### src/rtl/pp_column_loader.sv
// Serial partial-product feeder for the cascade mul17 column shift registers.
// Latches one operand pair, then streams every a[i]&b[j] bit onto its column k=i+j over N cycles.
module pp_column_loader #(
  parameter int N = 17
) (
  input  logic         clk,
  input  logic         rst,
  input  logic         in_valid,
  output logic         in_ready,
  input  logic [N-1:0] a,
  input  logic [N-1:0] b,
  output logic         src0_,
  output logic         src1_,
  output logic         src2_,
  output logic         src3_,
  output logic         src4_,
  output logic         src5_,
  output logic         src6_,
  output logic         src7_,
  output logic         src8_,
  output logic         src9_,
  output logic         src10_,
  output logic         src11_,
  output logic         src12_,
  output logic         src13_,
  output logic         src14_,
  output logic         src15_,
  output logic         src16_,
  output logic         src17_,
  output logic         src18_,
  output logic         src19_,
  output logic         src20_,
  output logic         src21_,
  output logic         src22_,
  output logic         src23_,
  output logic         src24_,
  output logic         src25_,
  output logic         src26_,
  output logic         src27_,
  output logic         src28_,
  output logic         src29_,
  output logic         src30_,
  output logic         src31_,
  output logic         src32_,
  output logic         result_valid,
  output logic         busy
);

  localparam int CW     = $clog2(N);
  localparam int NCOL   = 2 * N - 1;
  localparam int MAXCOL = 33;

  typedef enum logic [1:0] {IDLE, LOAD, DONE} state_t;

  state_t        state;
  logic [CW-1:0] cnt;
  logic [N-1:0]  a_q;
  logic [N-1:0]  b_q;
  logic [MAXCOL-1:0] col;

  always_ff @(posedge clk) begin
    if (rst) begin
      state        <= IDLE;
      cnt          <= '0;
      a_q          <= '0;
      b_q          <= '0;
      in_ready     <= 1'b1;
      busy         <= 1'b0;
      result_valid <= 1'b0;
    end else begin
      case (state)
        IDLE: begin
          if (in_valid) begin
            a_q      <= a;
            b_q      <= b;
            cnt      <= '0;
            state    <= LOAD;
            in_ready <= 1'b0;
            busy     <= 1'b1;
          end
        end
        LOAD: begin
          if (cnt == CW'(N - 1)) begin
            state        <= DONE;
            result_valid <= 1'b1;
          end else begin
            cnt <= cnt + 1'b1;
          end
        end
        DONE: begin
          state        <= IDLE;
          result_valid <= 1'b0;
          busy         <= 1'b0;
          in_ready     <= 1'b1;
        end
        default: begin
          state        <= IDLE;
          result_valid <= 1'b0;
          busy         <= 1'b0;
          in_ready     <= 1'b1;
        end
      endcase
    end
  end

  // Column k emits its d_k bits in the last d_k LOAD cycles so earlier (zero) bits
  // are shifted out of the depth-d_k register before DONE.
  for (genvar k = 0; k < MAXCOL; k++) begin : g_col
    if (k < NCOL) begin : g_live
      localparam int D    = (k + 1 < NCOL - k) ? k + 1 : NCOL - k;
      localparam int S    = N - D;
      localparam int JMIN = (k > N - 1) ? k - N + 1 : 0;
      logic [CW-1:0] j;
      logic [CW-1:0] i;
      logic          act;
      if (S == 0) begin : g_full
        assign act = 1'b1;
      end else begin : g_late
        assign act = (cnt >= CW'(S));
      end
      // Modulo-2^CW arithmetic is exact here because the true i and j lie in 0..N-1.
      assign j      = CW'(JMIN) + (cnt - CW'(S));
      assign i      = CW'(k) - j;
      assign col[k] = (state == LOAD) && act && a_q[i] && b_q[j];
    end else begin : g_none
      assign col[k] = 1'b0;
    end
  end

  assign {src32_, src31_, src30_, src29_, src28_, src27_, src26_, src25_, src24_,
          src23_, src22_, src21_, src20_, src19_, src18_, src17_, src16_, src15_,
          src14_, src13_, src12_, src11_, src10_, src9_,  src8_,  src7_,  src6_,
          src5_,  src4_,  src3_,  src2_,  src1_,  src0_} = col;

endmodule

### config.mk
export PLATFORM = asap7
export DESIGN_NAME = pp_column_loader
export DESIGN_NICKNAME = d
export VERILOG_FILES = /design/src/rtl/pp_column_loader.sv
export SDC_FILE = /design/constraint.sdc
export NUM_CORES = 1
export LEC_CHECK = 0
export BUFFER_PORTS_ARGS = -buffer_cell BUFx4_ASAP7_75t_R
export CAP_MARGIN = 20
export CORE_MARGIN = 1.5
export CORE_UTILIZATION = 35
export CORNER = BC
export CTS_CLUSTER_DIAMETER = 10
export DETAILED_ROUTE_END_ITERATION = 8
export PLACE_DENSITY = 0.65
export SKIP_LAST_GASP = 1
export SYNTH_ARGS = -nofsm -noshare
export SYNTH_HDL_FRONTEND = slang
export SYNTH_SLANG_ARGS = --single-unit
export TNS_END_PERCENT = 100
### constraint.sdc
# times in ps, capacitances in fF
create_clock -name clk -period 230 [get_ports clk]
set_input_delay 11.5 -clock clk [delete_from_list [all_inputs] [get_ports clk]]
set_output_delay 11.5 -clock clk [all_outputs]
set_load 0.5 [all_outputs]
==> impl.org, run 1 <==
** Clock tree
- The clock reaches the later pin of the worst-skew pair after about 45 ps.
- Library cell used as clock root buffer :: BUFx4_ASAP7_75t_R
- The clock passes through at most 2 buffers.
- Sinks on Clock Net :: between 40 and 50
- TritonCTS clock tree :: done
- CTS built an H-tree with a depth of 2.
- Clock transition at the registers of the reported paths :: around 23 ps
- Number of buffers created by CTS :: 5

** Job
- The tool flagged a number of max-cap violations equal to 0.

** Synth
- Nets in the synthesized netlist :: 715
- Number of warnings printed during yosys synthesis :: 1
- Synthesis inferred 44 register bits.
- In the synthesized netlist the async set-or-reset flop fraction comes to 0%.
- Dividing the synthesized area by the synthesized cell count gives 0.1099 um^2.
- In the synthesized netlist, the number of instances is about 680.
- Share of synthesized area occupied by flip-flops and latches :: around 17%
- Cell area after synthesis :: ~75 um^2
- Distinct cell type count after synthesis :: 36
- The most used flip-flop cell after synthesis is DFFHQNx1_ASAP7_75t_R.

** Setup path
- Of all nets on the critical path, the largest fanout is 26.
- Classification of the worst setup path :: reg -> out
- Required time worst endpoint :: about 220 ps
- CP arrival :: roughly 300 ps
- In this run the critical register-to-register path is launched from cnt[1].
- The worst setup path is launched from a flip-flop.
- In this run the worst setup path begins at cnt[1].
- STA classifies the critical path endpoint as an output pin.

** Die
- The die covers 309.4 um^2.
- From left edge to right edge, the die measures between 15 and 20 um.
- FP Rows :: 53
- Starting density of the core :: 35.85%
- In this run the count of I/O pins placed on the die edge is between 70 and 80.
- Die Y-Extent :: around 18 um
- Area of the core :: 207.9 um^2

** GRT
- The via count of the first global-routing pass was ~6.5k.
- Entering global routing, the biggest net connects 36 pins.
- For this run, the total global-route usage over all layers was measured as 8.875%.
- Sum of overflow across all layers after global routing :: 0
- The first global-routing pass estimated roughly 3500 um of wire.

** Finish
- Number of nets in the finished design :: 898
- After routing the design area is ~96 um^2.
- The library cells used most frequently in the layout, excluding fill and tap cells, are OA211x2_ASAP7_75t_R, BUFx3_ASAP7_75t_R, BUFx4_ASAP7_75t_R.
- Most common cell after layout, fill and taps aside :: OA211x2_ASAP7_75t_R
- Synth-to-Final Area Change :: 28.68%
- Fraction of final layout cells sized beyond drive strength 1 :: 63.46%
- The repair_antennas step left the layout with diodes totalling 0.
- Finished Layout Cells :: around 970

** Routing
- Final routed DRC violation total :: 0
- The first detailed-routing pass took 4 iterations.
- Routed length on M2 :: 913 um
- Routed wire length :: between 2000 and 2500 um
- Drt initial violations :: 200
- Antenna-violating nets left :: 0
- After detailed routing, the average wire length per cell comes to 2.413 um.
- Detailed routing placed a total of ~280 um of wire on M4.
- Via count :: ~7.4k
- Wire length on M3 :: 1082 um
- Average via count per standard cell :: around 7.6

** Placement
- The wire-length estimate of the detail-placed layout is 1884 um.
- Cells after DPL :: approximately 910
- Once placement finished, the instance area stood at just over 90 um^2.
- Number of buffers added on ports :: between 70 and 80
- Gpl congestion :: slightly below 0.7

** Worst hold path
- Type of the tightest min-delay check :: in -> reg
- In this run the most critical hold path is launched from a[8].

** Timing
- Number of failing hold endpoints at the final stage :: 0
- Smallest hold slack :: between 1 and 1.5 ps
- Slew margin rel. :: a little under 80%
- Setup violations remaining at the end of the flow were counted as 33.
- Derived from the worst setup path, the maximum achievable clock frequency is approximately 3.2 GHz.
- Setup TNS after final layout :: -2609 ps
- On the final layout, the worst clock skew is approximately 4.0 ps.
- Setup repair after global routing missed its margin :: true
- At the pin with the least slew margin, the transition time is ~73 ps.
- In the post-route analysis, the smallest setup slack over all paths is -85.79 ps.
- In the finished design, the share of the clock period the worst path needs comes to 137.3%.
- The worst path in the final design needs a cycle of ~320 ps, including I/O delays and setup.
- Number of pins with negative max-slew slack in the final report :: 0

** Power
- Summing internal, switching and leakage power gives between 0.9 and 1 mW.
- Peak ir drop on the vdd network :: 3.869 mV
- Cell leakage power :: between 80 and 90 nW
- Power Density :: 9971 nW/um^2

** Status
- The run finished, with violations left.
- The checks that failed: negative setup slack.
worst max-delay path, cell delays in order (launching register included):
cell                  delay, ps
DFFHQNx2_ASAP7_75t_R         56
BUFx12f_ASAP7_75t_R          21
BUFx3_ASAP7_75t_R            21
OA211x2_ASAP7_75t_R          24
OR3x1_ASAP7_75t_R            21
OA211x2_ASAP7_75t_R          31
OA31x2_ASAP7_75t_R           26
OA211x2_ASAP7_75t_R          31
BUFx4_ASAP7_75t_R            18
what timing repair did:
action / CTS / global route
hold buffers: 36 / 0
endpoints found under the setup margin: 33 / 34
pin swaps: 9 / 6
setup buffers: 8 / 0
endpoints found under the hold margin: 40 / 0
gates cloned: 3 / 1
gates resized for setup: 12 / 4
routing by layer:
layer / GRT usage, % / share of wire [%]
M4: 2.122 / 12
M7: 0 / 0
M5: 1.846 / 2.5
M6: 0 / 0
M3: 17.37 / 46
M2: 21.65 / 39
kinds of logic after synthesis:
group,share of synthesized area [%]
XOR/XNOR,1.526
AO/OA/AOI/OAI,39.64
flip-flops,17.22
AND/OR/NAND/NOR,30.84
buffers and inverters,10.78
report_power, final:
part	switching [mW]	internal (mW)	total, mW
logic	0.195	0.254	0.449
registers	0.0158	0.314	0.330
clock network	0.108	0.0690	0.177
metrics by stage:
stage          utilization [%]  setup WS (ps)
2_1_floorplan                -         -1.179
3_3_place_gp             43.66         -31.11
3_5_place_dp             43.66         -32.23
4_1_cts                  46.02         -81.20
5_1_grt                  46.13         -88.73
6_report                 46.13         -85.79
cells in the mapped netlist, drive strengths merged (9+ instances only):
cell type,instances,area share [%]
NAND2,45,5.3
INV,51,3.0
AND3,30,3.5
OA211,126,20
OA21,55,7.5
NOR2,14,1.6
OR2,49,5.8
AO221,9,1.8
AND2,44,5.3
AND4,14,1.9
DFFHQN,44,17
OR3,58,6.8
AO21,34,4.0
BUF,63,7.7
AO32,10,1.6
sequential cells by signal, summed over array words and instances, names as in the netlist:
name          count
a_q              17
b_q              17
cnt               5
result_valid      1
busy              1
in_ready          1
state             2
final timing paths:
check	end	slack [ps]	cells past startpoint
max reg2reg	cnt[1]	5	9
min reg2reg	in_ready	51	2
min	a_q[8]	1	3
max	src21_	-86	8
cell type report:
cell class,instances,area (um^2)
flip-flops and latches,44,12.86
inverters,51,2.260
well taps,106,3.091
multi-input cells,521,53.92
clock inverters,2,0.1750
repair buffers,238,22.96
fillers,1089,112.0
clock buffers,6,0.6269
No activity file was read; power rests on OpenSTA's default activity.
==> run 2: changes to the inputs <==
- ABC_AREA: unset -> 1
==> run 2 against run 1 <==
  * The run still ends with negative setup slack unresolved
  * Largest cell class unchanged
  * Core utilization grew 3.8 points
  * Largest power group unchanged
  * Worst setup slack gained 27 ps
  * Hold slack gained 1.6 ps
==> impl.org, run 2 <==
** Synth
- Seq cells post-synth :: 44 (unchanged)
- Most frequent cells after synthesis :: OAI21x1_ASAP7_75t_R, AOI21x1_ASAP7_75t_R, NOR2x1_ASAP7_75t_R, OA21x2_ASAP7_75t_R, DFFHQNx1_ASAP7_75t_R
- The average cell area after synthesis came to 0.1129 um^2 (+2.7%).
- Share of synthesized area occupied by flip-flops and latches :: 16.33% (-0.89 points)
- Number of warnings printed during yosys synthesis :: 1 (unchanged)
- The share of the synthesized area in the top cell type is 19.44% (-0.28 points).
- The number of distinct library cell variants in the gate-level netlist after synthesis was 27 (-25%).
- Sorting the synthesized cells by area gives the leading types as OAI21x1_ASAP7_75t_R, AOI21x1_ASAP7_75t_R, DFFHQNx1_ASAP7_75t_R.
- The proportion of register bits with asynchronous set or reset after synthesis was 0% (unchanged).
- Most instantiated library cell after synthesis :: OAI21x1_ASAP7_75t_R
- The count of mapped cells out of synthesis came to 696 (+2.7%).
- Most common flop cell mapped by yosys :: DFFHQNx1_ASAP7_75t_R
- Nets in the synthesized netlist :: 733 (+2.5%)
- The post-synthesis instance area is 78.59 um^2 (+5.5%).
- Most area-hungry cell type in the Yosys netlist :: OAI21x1_ASAP7_75t_R

** GRT
- The global-route wire length before repair was 3560 um (+2.1%).
- Via count of the first global-routing pass :: 6713 (+3.4%)
- Sum of overflow across all layers after global routing :: 0 (unchanged)
- The maximum number of pins on one net before global-route repair was 48 (+33%).
- Overall fraction of global-route tracks in use :: 8.592% (-0.28 points)

** Clock tree
- The clock input transition at the sequential cells of the worst setup and hold paths is 22 ps (about the same).
- Sinks on Clock Net :: 44 (unchanged)
- TritonCTS clock tree :: done
- Number of buffers created by CTS :: 5 (unchanged)
- The number of H-tree levels came to 2 (unchanged).
- Library cell used as clock root buffer :: BUFx4_ASAP7_75t_R
- The latest clock arrival within the worst-skew pair was 44 ps (about the same).
- Maximum root-to-sink buffer count :: 2 (unchanged)

** Placement
- Worst setup timing slack at the placement stage :: -14.08 ps (+18.15 ps)
- The detailed placer's ending HPWL came to 1928 um (+2.4%).
- The count of port buffers added during placement came to 72 (unchanged).
- Gpl congestion :: 0.6424 (-4.8%)
- Cell area after placement :: 99.60 um^2 (+9.8%)

** Timing
- Slew margin rel. :: 70.03% (-7.2 points)
- Number of failing hold endpoints at the final stage :: 0 (unchanged)
- Setup repair after global routing missed its margin :: true
- The final number of setup-violating endpoints was 33 (unchanged).
- Max Clock Freq :: 3.467 GHz (+9.5%)
- The largest clock skew in the final design came to 2.933 ps (-1.045 ps).
- The post-route fraction of the period consumed by the critical path is 125.4% (-12 points).
- Time the worst path needs with I/O delays and setup :: 288.4 ps (-27.37 ps)
- Number of pins with negative max-slew slack in the final report :: 0 (unchanged)
- Transition time of the tightest slew-check pin :: 95.91 ps (+23.09 ps)
- The minimum setup slack in the final design is -58.41 ps (+27.37 ps).

** Power
- Cell leakage power :: 81.12 nW (+0.83%)
- The power density normalized to cell area is 11320 nW/um^2 (+14%).
- The peak ir drop on the vdd network came to 4.317 mV (+12%).

** Status
- Result of the run :: finished, violations left
- Violated checks :: negative setup slack

** Finish
- The antenna diode count is 0 (unchanged).
- Leaving out fill and tap cells, the most frequent cells in the layout are BUFx3_ASAP7_75t_R, OAI21x1_ASAP7_75t_R, AOI21x1_ASAP7_75t_R.
- Fraction of final layout cells sized beyond drive strength 1 :: 45.91% (-18 points)
- Number of fill cells in the layout :: 1155 (+6.1%)
- From synthesis to final layout, the design area changed by 41.15%.
- Most common cell after layout, fill and taps aside :: BUFx3_ASAP7_75t_R
- The finished layout cell area is 110.9 um^2 (+16%).
- Largest registers :: a_q: 17 flops, b_q: 17 flops, cnt: 5 flops
- The count of nets after finishing is 1014 (+13%).

** Setup path
- In this design, the critical path's most frequently occurring cell is OAI21x1_ASAP7_75t_R.
- Worst Setup Start Kind :: flip-flop
- Slowest library cell on the worst path :: DFFHQNx1_ASAP7_75t_R
- The number of cell instances on the worst register-to-register path is 8 (-1).
- The largest fanout on the critical path was 9 (-65%).
- Crit path largest cell delay :: 49 ps (-8 ps)
- Setup crit start :: cnt[0]
- The worst register-to-register path ends at cnt[1].
- Required time worst endpoint :: 219 ps (about the same)
- CP arrival :: 277 ps (-27 ps)
- The signal on the critical path passes through BUFx6f, BUFx6f, NOR2x1, OAI21x1, AOI21x1, OAI21x1, AOI21x1, BUFx3, OAI21x1, NOR2x1, BUFx4.
- The startpoint identified for the worst register-to-register timing path is state[1].
- Capturing element type of the critical path :: output pin
- The worst setup slack for register-to-register paths is 18 ps (+13 ps).
- Worst Setup EP :: src26_
- Classification of the worst setup path :: reg -> out

** Die
- The effective utilization at floorplan is 35.38% (-0.47 points).
- The area of the placeable core came to 222.1 um^2 (+6.9%).
- The y dimension of the die is 17.98 um (+2.2%).
- Boundary Pins :: 73 (unchanged)
- FP Rows :: 55 (+3.8%)
- Die footprint :: 323.4 um^2 (+4.5%)
- The horizontal die dimension was 17.98 um (+2.2%).

** Routing
- Routed wire length :: 2305 um (-1.3%)
- Wire per inst :: 2.119 um (-12%)
- The amount of wire on M3 after detailed routing came to 1065 um (-1.6%).
- The total via count after detailed routing came to 7459 (+0.78%).
- Drt initial violations :: 103 (-49%)
- The post-detailed-route count of antenna-violating nets was 0 (unchanged).
- Final routed DRC violation total :: 0 (unchanged)
- Detailed-routed wire length on M4 :: 245 um (-13%)
- The detailed-routing iteration count for the pre-antenna-repair pass was 4 (unchanged).
- The vias per cell is 6.856 (-10%).
- The wire length on M2 was 930 um (+1.9%).

** Worst hold path
- Type of the tightest min-delay check :: in -> reg
- Start point of the worst min-delay path :: in_valid
- Hold path cells :: 4 (+1)

** Job
- The number of violations of the max-capacitance limit is 0 (unchanged).
-- run 2: cell types whose count changed after synthesis, sizes merged, moves of 21 or more --
cell   before  now
OAI21       1  131
NOR2       14  121
AND2       44   14
BUF        63   42
OR3        58    6
AOI21       5  123
OR2        49    0
OA211     126    1
-- run 2: layout make-up --
cell class | count | area [um^2] | area share, %
clock buffer | 5 | 0.5103 | 0.4600
clock inverter | 3 | 0.2770 | 0.2497
inverter | 44 | 2.143 | 1.932
multi-input combinational | 568 | 61.60 | 55.53
sequential | 44 | 12.83 | 11.57
tap | 110 | 3.208 | 2.892
timing repair buffer | 314 | 30.36 | 27.37
-- run 2: how the worst min path moves through the flow --
stage                           to  slack (ps)
after floorplan             b_q[8]          17
after global placement     b_q[13]          34
after detailed placement   b_q[13]          34
after CTS                 in_ready           1
after global routing      in_ready           2
final                     in_ready           3
-- run 2: power by group --
group | leakage [nW] | internal [mW] | total [mW] | switching [mW]
combinational | 73.5 | 0.328 | 0.729 | 0.400
sequential | 7.07 | 0.321 | 0.355 | 0.0340
clock | 0.593 | 0.0621 | 0.172 | 0.110
-- run 2: kinds of logic (layout without fill, tap and decap cells) --
logic type / count (synthesis) / after routing / synth area share, %
flops: 44 / 44 / 16.33
buf+inv: 86 / 366 / 6.976
xor+xnor: 17 / 18 / 3.469
compound gates: 333 / 333 / 47.61
simple gates: 216 / 217 / 25.62
-- run 2: metrics by stage --
step           setup TNS, ps  hold slack [ps]  util [%]  cells  power (mW)
2_1_floorplan         -73.52            17.07         -    696      0.8366
3_3_place_gp          -225.4            33.99     44.84    980       1.012
3_5_place_dp          -303.1            34.05     44.84    980       1.016
4_1_cts                -1733            1.475     49.13   1074       1.233
5_1_grt                -2106            1.993     49.94   1088       1.293
6_report               -1751            2.850     49.94   1088       1.256
-- run 2: critical path, delay by kind of cell (launching register included) --
kind / cells / cell delay, ps
buffers and inverters: 4 / 82
flip-flops: 1 / 49
AO/OA/AOI/OAI: 5 / 78
AND/OR/NAND/NOR: 2 / 21
-- run 2: what timing repair did --
item / 4_1_cts / 5_1_grt
setup buffers: 16 / 14
endpoints found under the setup margin: 33 / 33
hold endpoints to repair: 36 / 0
hold buffers: 69 / 0
gates cloned: 3 / 0
resized for setup: 68 / 9
pin swaps: 56 / 22
-- run 2: metal layers --
layer | part of all wire [%] | GRT usage (%) | vias up
M5 | 2.6 | 1.950 | 2
M6 | 0 | 0 | 2
M1 | - | - | 2973
M4 | 11 | 2.012 | 49
M2 | 40 | 21.54 | 3969
M3 | 46 | 16.24 | 464
M7 | 0.13 | 0.1053 | -
==> run 3: changes to the inputs <==
- CORE_ASPECT_RATIO: unset -> 0.8
- MAX_ROUTING_LAYER: unset -> M5
==> run 3 against run 2 <==
  * The run still ends with negative setup slack unresolved
  * First-iteration DRC count grew 26%
  * Sequential power is essentially flat
  * Critical endpoint is now src19_
  * Register-to-register slack gained 7 ps
  * Combinational power shrank 2%
==> impl.org, run 3 (synthesis results as in run 2) <==
** Power
- Cell leakage power :: 77.96 nW (-3.9%)
- Power Density :: 12060 nW/um^2 (+6.5%)
- Peak ir drop on the vdd network :: 6.020 mV (+39%)

** Routing
- The wire length on M2 came to 906 um (-2.6%).
- The total wirelength of the detailed-routed design was 2300 um (-0.22%).
- Final routed DRC violation total :: 0 (unchanged)
- Wire per inst :: 2.150 um (+1.5%)
- Highest layer used for signal routing :: M5
- The DRC violation total after the first TritonRoute iteration was 130 (+26%).
- The total via count after detailed routing was 7467 (+0.11%).
- The vias per cell came to 6.979 (+1.8%).
- The amount of wire on M3 after detailed routing came to 1073 um (+0.75%).
- The detailed-routing iteration count for the pre-antenna-repair pass was 4 (unchanged).
- Antenna-violating nets left :: 0 (unchanged)
- Detailed-routed wire length on M4 :: 268 um (+9.4%)

** Timing
- The summed negative setup slack over all endpoints came to -1721 ps (+30.57 ps).
- Max Clock Freq :: 3.482 GHz (+0.42%)
- The minimum clock period came to 287.2 ps (-1.195 ps).
- The worst slew margin relative to its limit was 76.25% (+6.2 points).
- The number of hold-slack violations in the final timing report is 0 (unchanged).
- The smallest hold slack was 1.663 ps (-1.187 ps).
- Setup repair after global routing missed its margin :: true
- The minimum setup slack in the final design came to -57.22 ps (+1.195 ps).
- The final number of setup-violating endpoints came to 33 (unchanged).
- Transition time of the tightest slew-check pin :: 76.02 ps (-19.89 ps)
- Worst Clk Skew :: 3.523 ps (+0.5897 ps)
- Number of pins with negative max-slew slack in the final report :: 0 (unchanged)
- Post-route fraction of the period consumed by the critical path :: 124.9% (-0.52 points)

** Clock tree
- The number of H-tree levels came to 2 (unchanged).
- Maximum root-to-sink buffer count :: 2 (unchanged)
- The CTS sink count was 44 (unchanged).
- The latest clock arrival within the worst-skew pair came to 44 ps (about the same).
- Clock transition at the registers of the reported paths :: 21 ps (about the same)
- Number of buffers created by CTS :: 5 (unchanged)
- Library cell used as clock root buffer :: BUFx4_ASAP7_75t_R
- TritonCTS clock tree :: done

** GRT
- Wire length of the first global-routing pass :: 3556 um (-0.11%)
- The total congestion overflow after global routing came to 0 (unchanged).
- Via count of the first global-routing pass :: 6771 (+0.86%)
- The overall routing resource usage came to 11.22% (+2.6 points).
- Largest net degree at the start of global routing :: 42 (-13%)

** Finish
- Footprint of the multi-input gates :: 60.68 um^2 (-1.5%)
- Largest registers :: a_q: 17 flops, b_q: 17 flops, cnt: 5 flops
- Register area :: 12.83 um^2 (unchanged)
- Commonest cells after routing, fill and taps aside :: BUFx3_ASAP7_75t_R, OAI21x1_ASAP7_75t_R, AOI21x1_ASAP7_75t_R
- Fraction of final layout cells sized beyond drive strength 1 :: 44.55% (-1.4 points)
- Number of nets in the finished design :: 1008 (-0.59%)
- The filler cell count was 1206 (+4.4%).
- Leaving out fill and tap cells, the most frequent cell in the layout is BUFx3_ASAP7_75t_R.
- Compared with the post-synthesis result, the final layout area differs by 38.61%.
- Finished Layout Cells :: 1070 (-1.7%)
- The antenna diode count came to 0 (unchanged).
- Final standard cell utilization of the core :: 49.18% (-0.75 points)

** Setup path
- The critical path is of the reg -> out type.
- The largest incremental delay on the critical path is 50 ps (about the same).
- The most critical setup path has its startpoint at cnt[0].
- Worst Setup Start Kind :: flip-flop
- STA classifies the critical path endpoint as an output pin.
- The required time of the worst setup path came to 219 ps (about the same).
- Slowest library cell on the worst path :: DFFHQNx1_ASAP7_75t_R
- Ordered list of cells on the worst path :: BUFx6f, BUFx12f, NAND2x2, NAND2x1, NAND2x1, AOI21x1, OAI21x1, AOI21x1, NOR2x2, NOR2x1, BUFx4
- The largest fanout on the critical path was 9 (unchanged).
- In this run the critical register-to-register path is launched from cnt[1].
- CP arrival :: 276 ps (about the same)

** Placement
- The cell total after placement came to 963 (-1.7%).
- The detailed placer's ending HPWL was 1938 um (+0.49%).
- Worst setup timing slack at the placement stage :: -10.06 ps (+4.016 ps)
- Number of buffers added on ports :: 72 (unchanged)
- Gpl congestion :: 0.7203 (+12%)

** Die
- The horizontal die dimension came to 19.75 um (+9.8%).
- The area of the placeable core came to 221.5 um^2 (-0.30%).
- Starting density of the core :: 35.48% (+0.10 points)
- The count of pins on the block boundary was 73 (unchanged).
- Die Y-Extent :: 16.40 um (-8.8%)
- The floorplan die area is 324.0 um^2 (+0.17%).
- The floorplan row count came to 49 (-11%).

** Worst hold path
- The worst hold path begins at rst.
- Type of the tightest min-delay check :: in -> reg

** Job
- The number of violations of the max-capacitance limit came to 0 (unchanged).

** Status
- The final reports fail on negative setup slack.
- The run finished, with violations left.
## run 3: cell count changes in the layout (fill, tap and decap cells not counted), moves of 2 or more
| cell | previous run | this run |
|---|---|---|
| INVx5_ASAP7_75t_R | 3 | 1 |
| NOR2x1_ASAP7_75t_R | 100 | 104 |
| BUFx4_ASAP7_75t_R | 53 | 55 |
| INVx1_ASAP7_75t_R | 33 | 36 |
| BUFx2_ASAP7_75t_R | 70 | 78 |
| NAND2x2_ASAP7_75t_R | 6 | 4 |
| INVx2_ASAP7_75t_R | 9 | 7 |
| BUFx3_ASAP7_75t_R | 141 | 134 |
| NOR2x2_ASAP7_75t_R | 22 | 17 |
| NAND2x1_ASAP7_75t_R | 24 | 26 |
| BUFx4f_ASAP7_75t_R | 12 | 14 |
| BUFx12f_ASAP7_75t_R | 3 | 1 |
| BUFx6f_ASAP7_75t_R | 40 | 33 |
## run 3: critical path: cells and delay by family, from the launching register on
family	cells	cell delay (ps)
AO/OA/AOI/OAI	3	48
buffers and inverters	3	57
flip-flops	1	50
AND/OR/NAND/NOR	5	70
## run 3: cell type report
cell class              instances  share of cell area (%)
flip-flops and latches         44                   11.78
repair buffers                310                   26.82
clock inverters                 1                 0.06693
multi-input cells             566                   55.71
well taps                      98                   2.623
clock buffers                   7                   1.084
inverters                      44                   1.914
## run 3: stage by stage
| stage | power (mW) | instance area, um^2 |
|---|---|---|
| after global routing | 1.350 | 108.9 |
| after CTS | 1.300 | 108.1 |
| final | 1.314 | 108.9 |
| after detailed placement | 1.012 | 98.75 |
| after global placement | 1.009 | 98.75 |
| after floorplan | 0.8366 | 78.59 |
## run 3: power breakdown
part | switching (mW) | internal, mW | leakage, nW
Combinational | 0.392 | 0.321 | 69.8
Sequential | 0.0330 | 0.321 | 7.07
Clock | 0.105 | 0.142 | 1.11
## run 3: repair_timing
item,CTS,global route
cloned,1,1
endpoints found under the hold margin,37,0
resized for setup,42,6
hold buffers,78,0
pin swaps,40,13
setup endpoints to repair,33,33
setup buffers,13,6
## run 3: metal layers
layer	vias up	GRT usage (%)
M1	2961	-
M3	444	16.72
M6	0	-
M5	0	0.9267
M4	50	2.579
M2	4012	21.45
M7	-	-
## run 3: path summary, 6_finish.rpt
path / to / depth (start not counted) / slack [ps]
hold reg to reg: in_ready / 1 / 36
hold / removal: cnt[2] / 3 / 2
setup reg to reg: cnt[3] / 9 / 26
setup / recovery: src19_ / 11 / -57
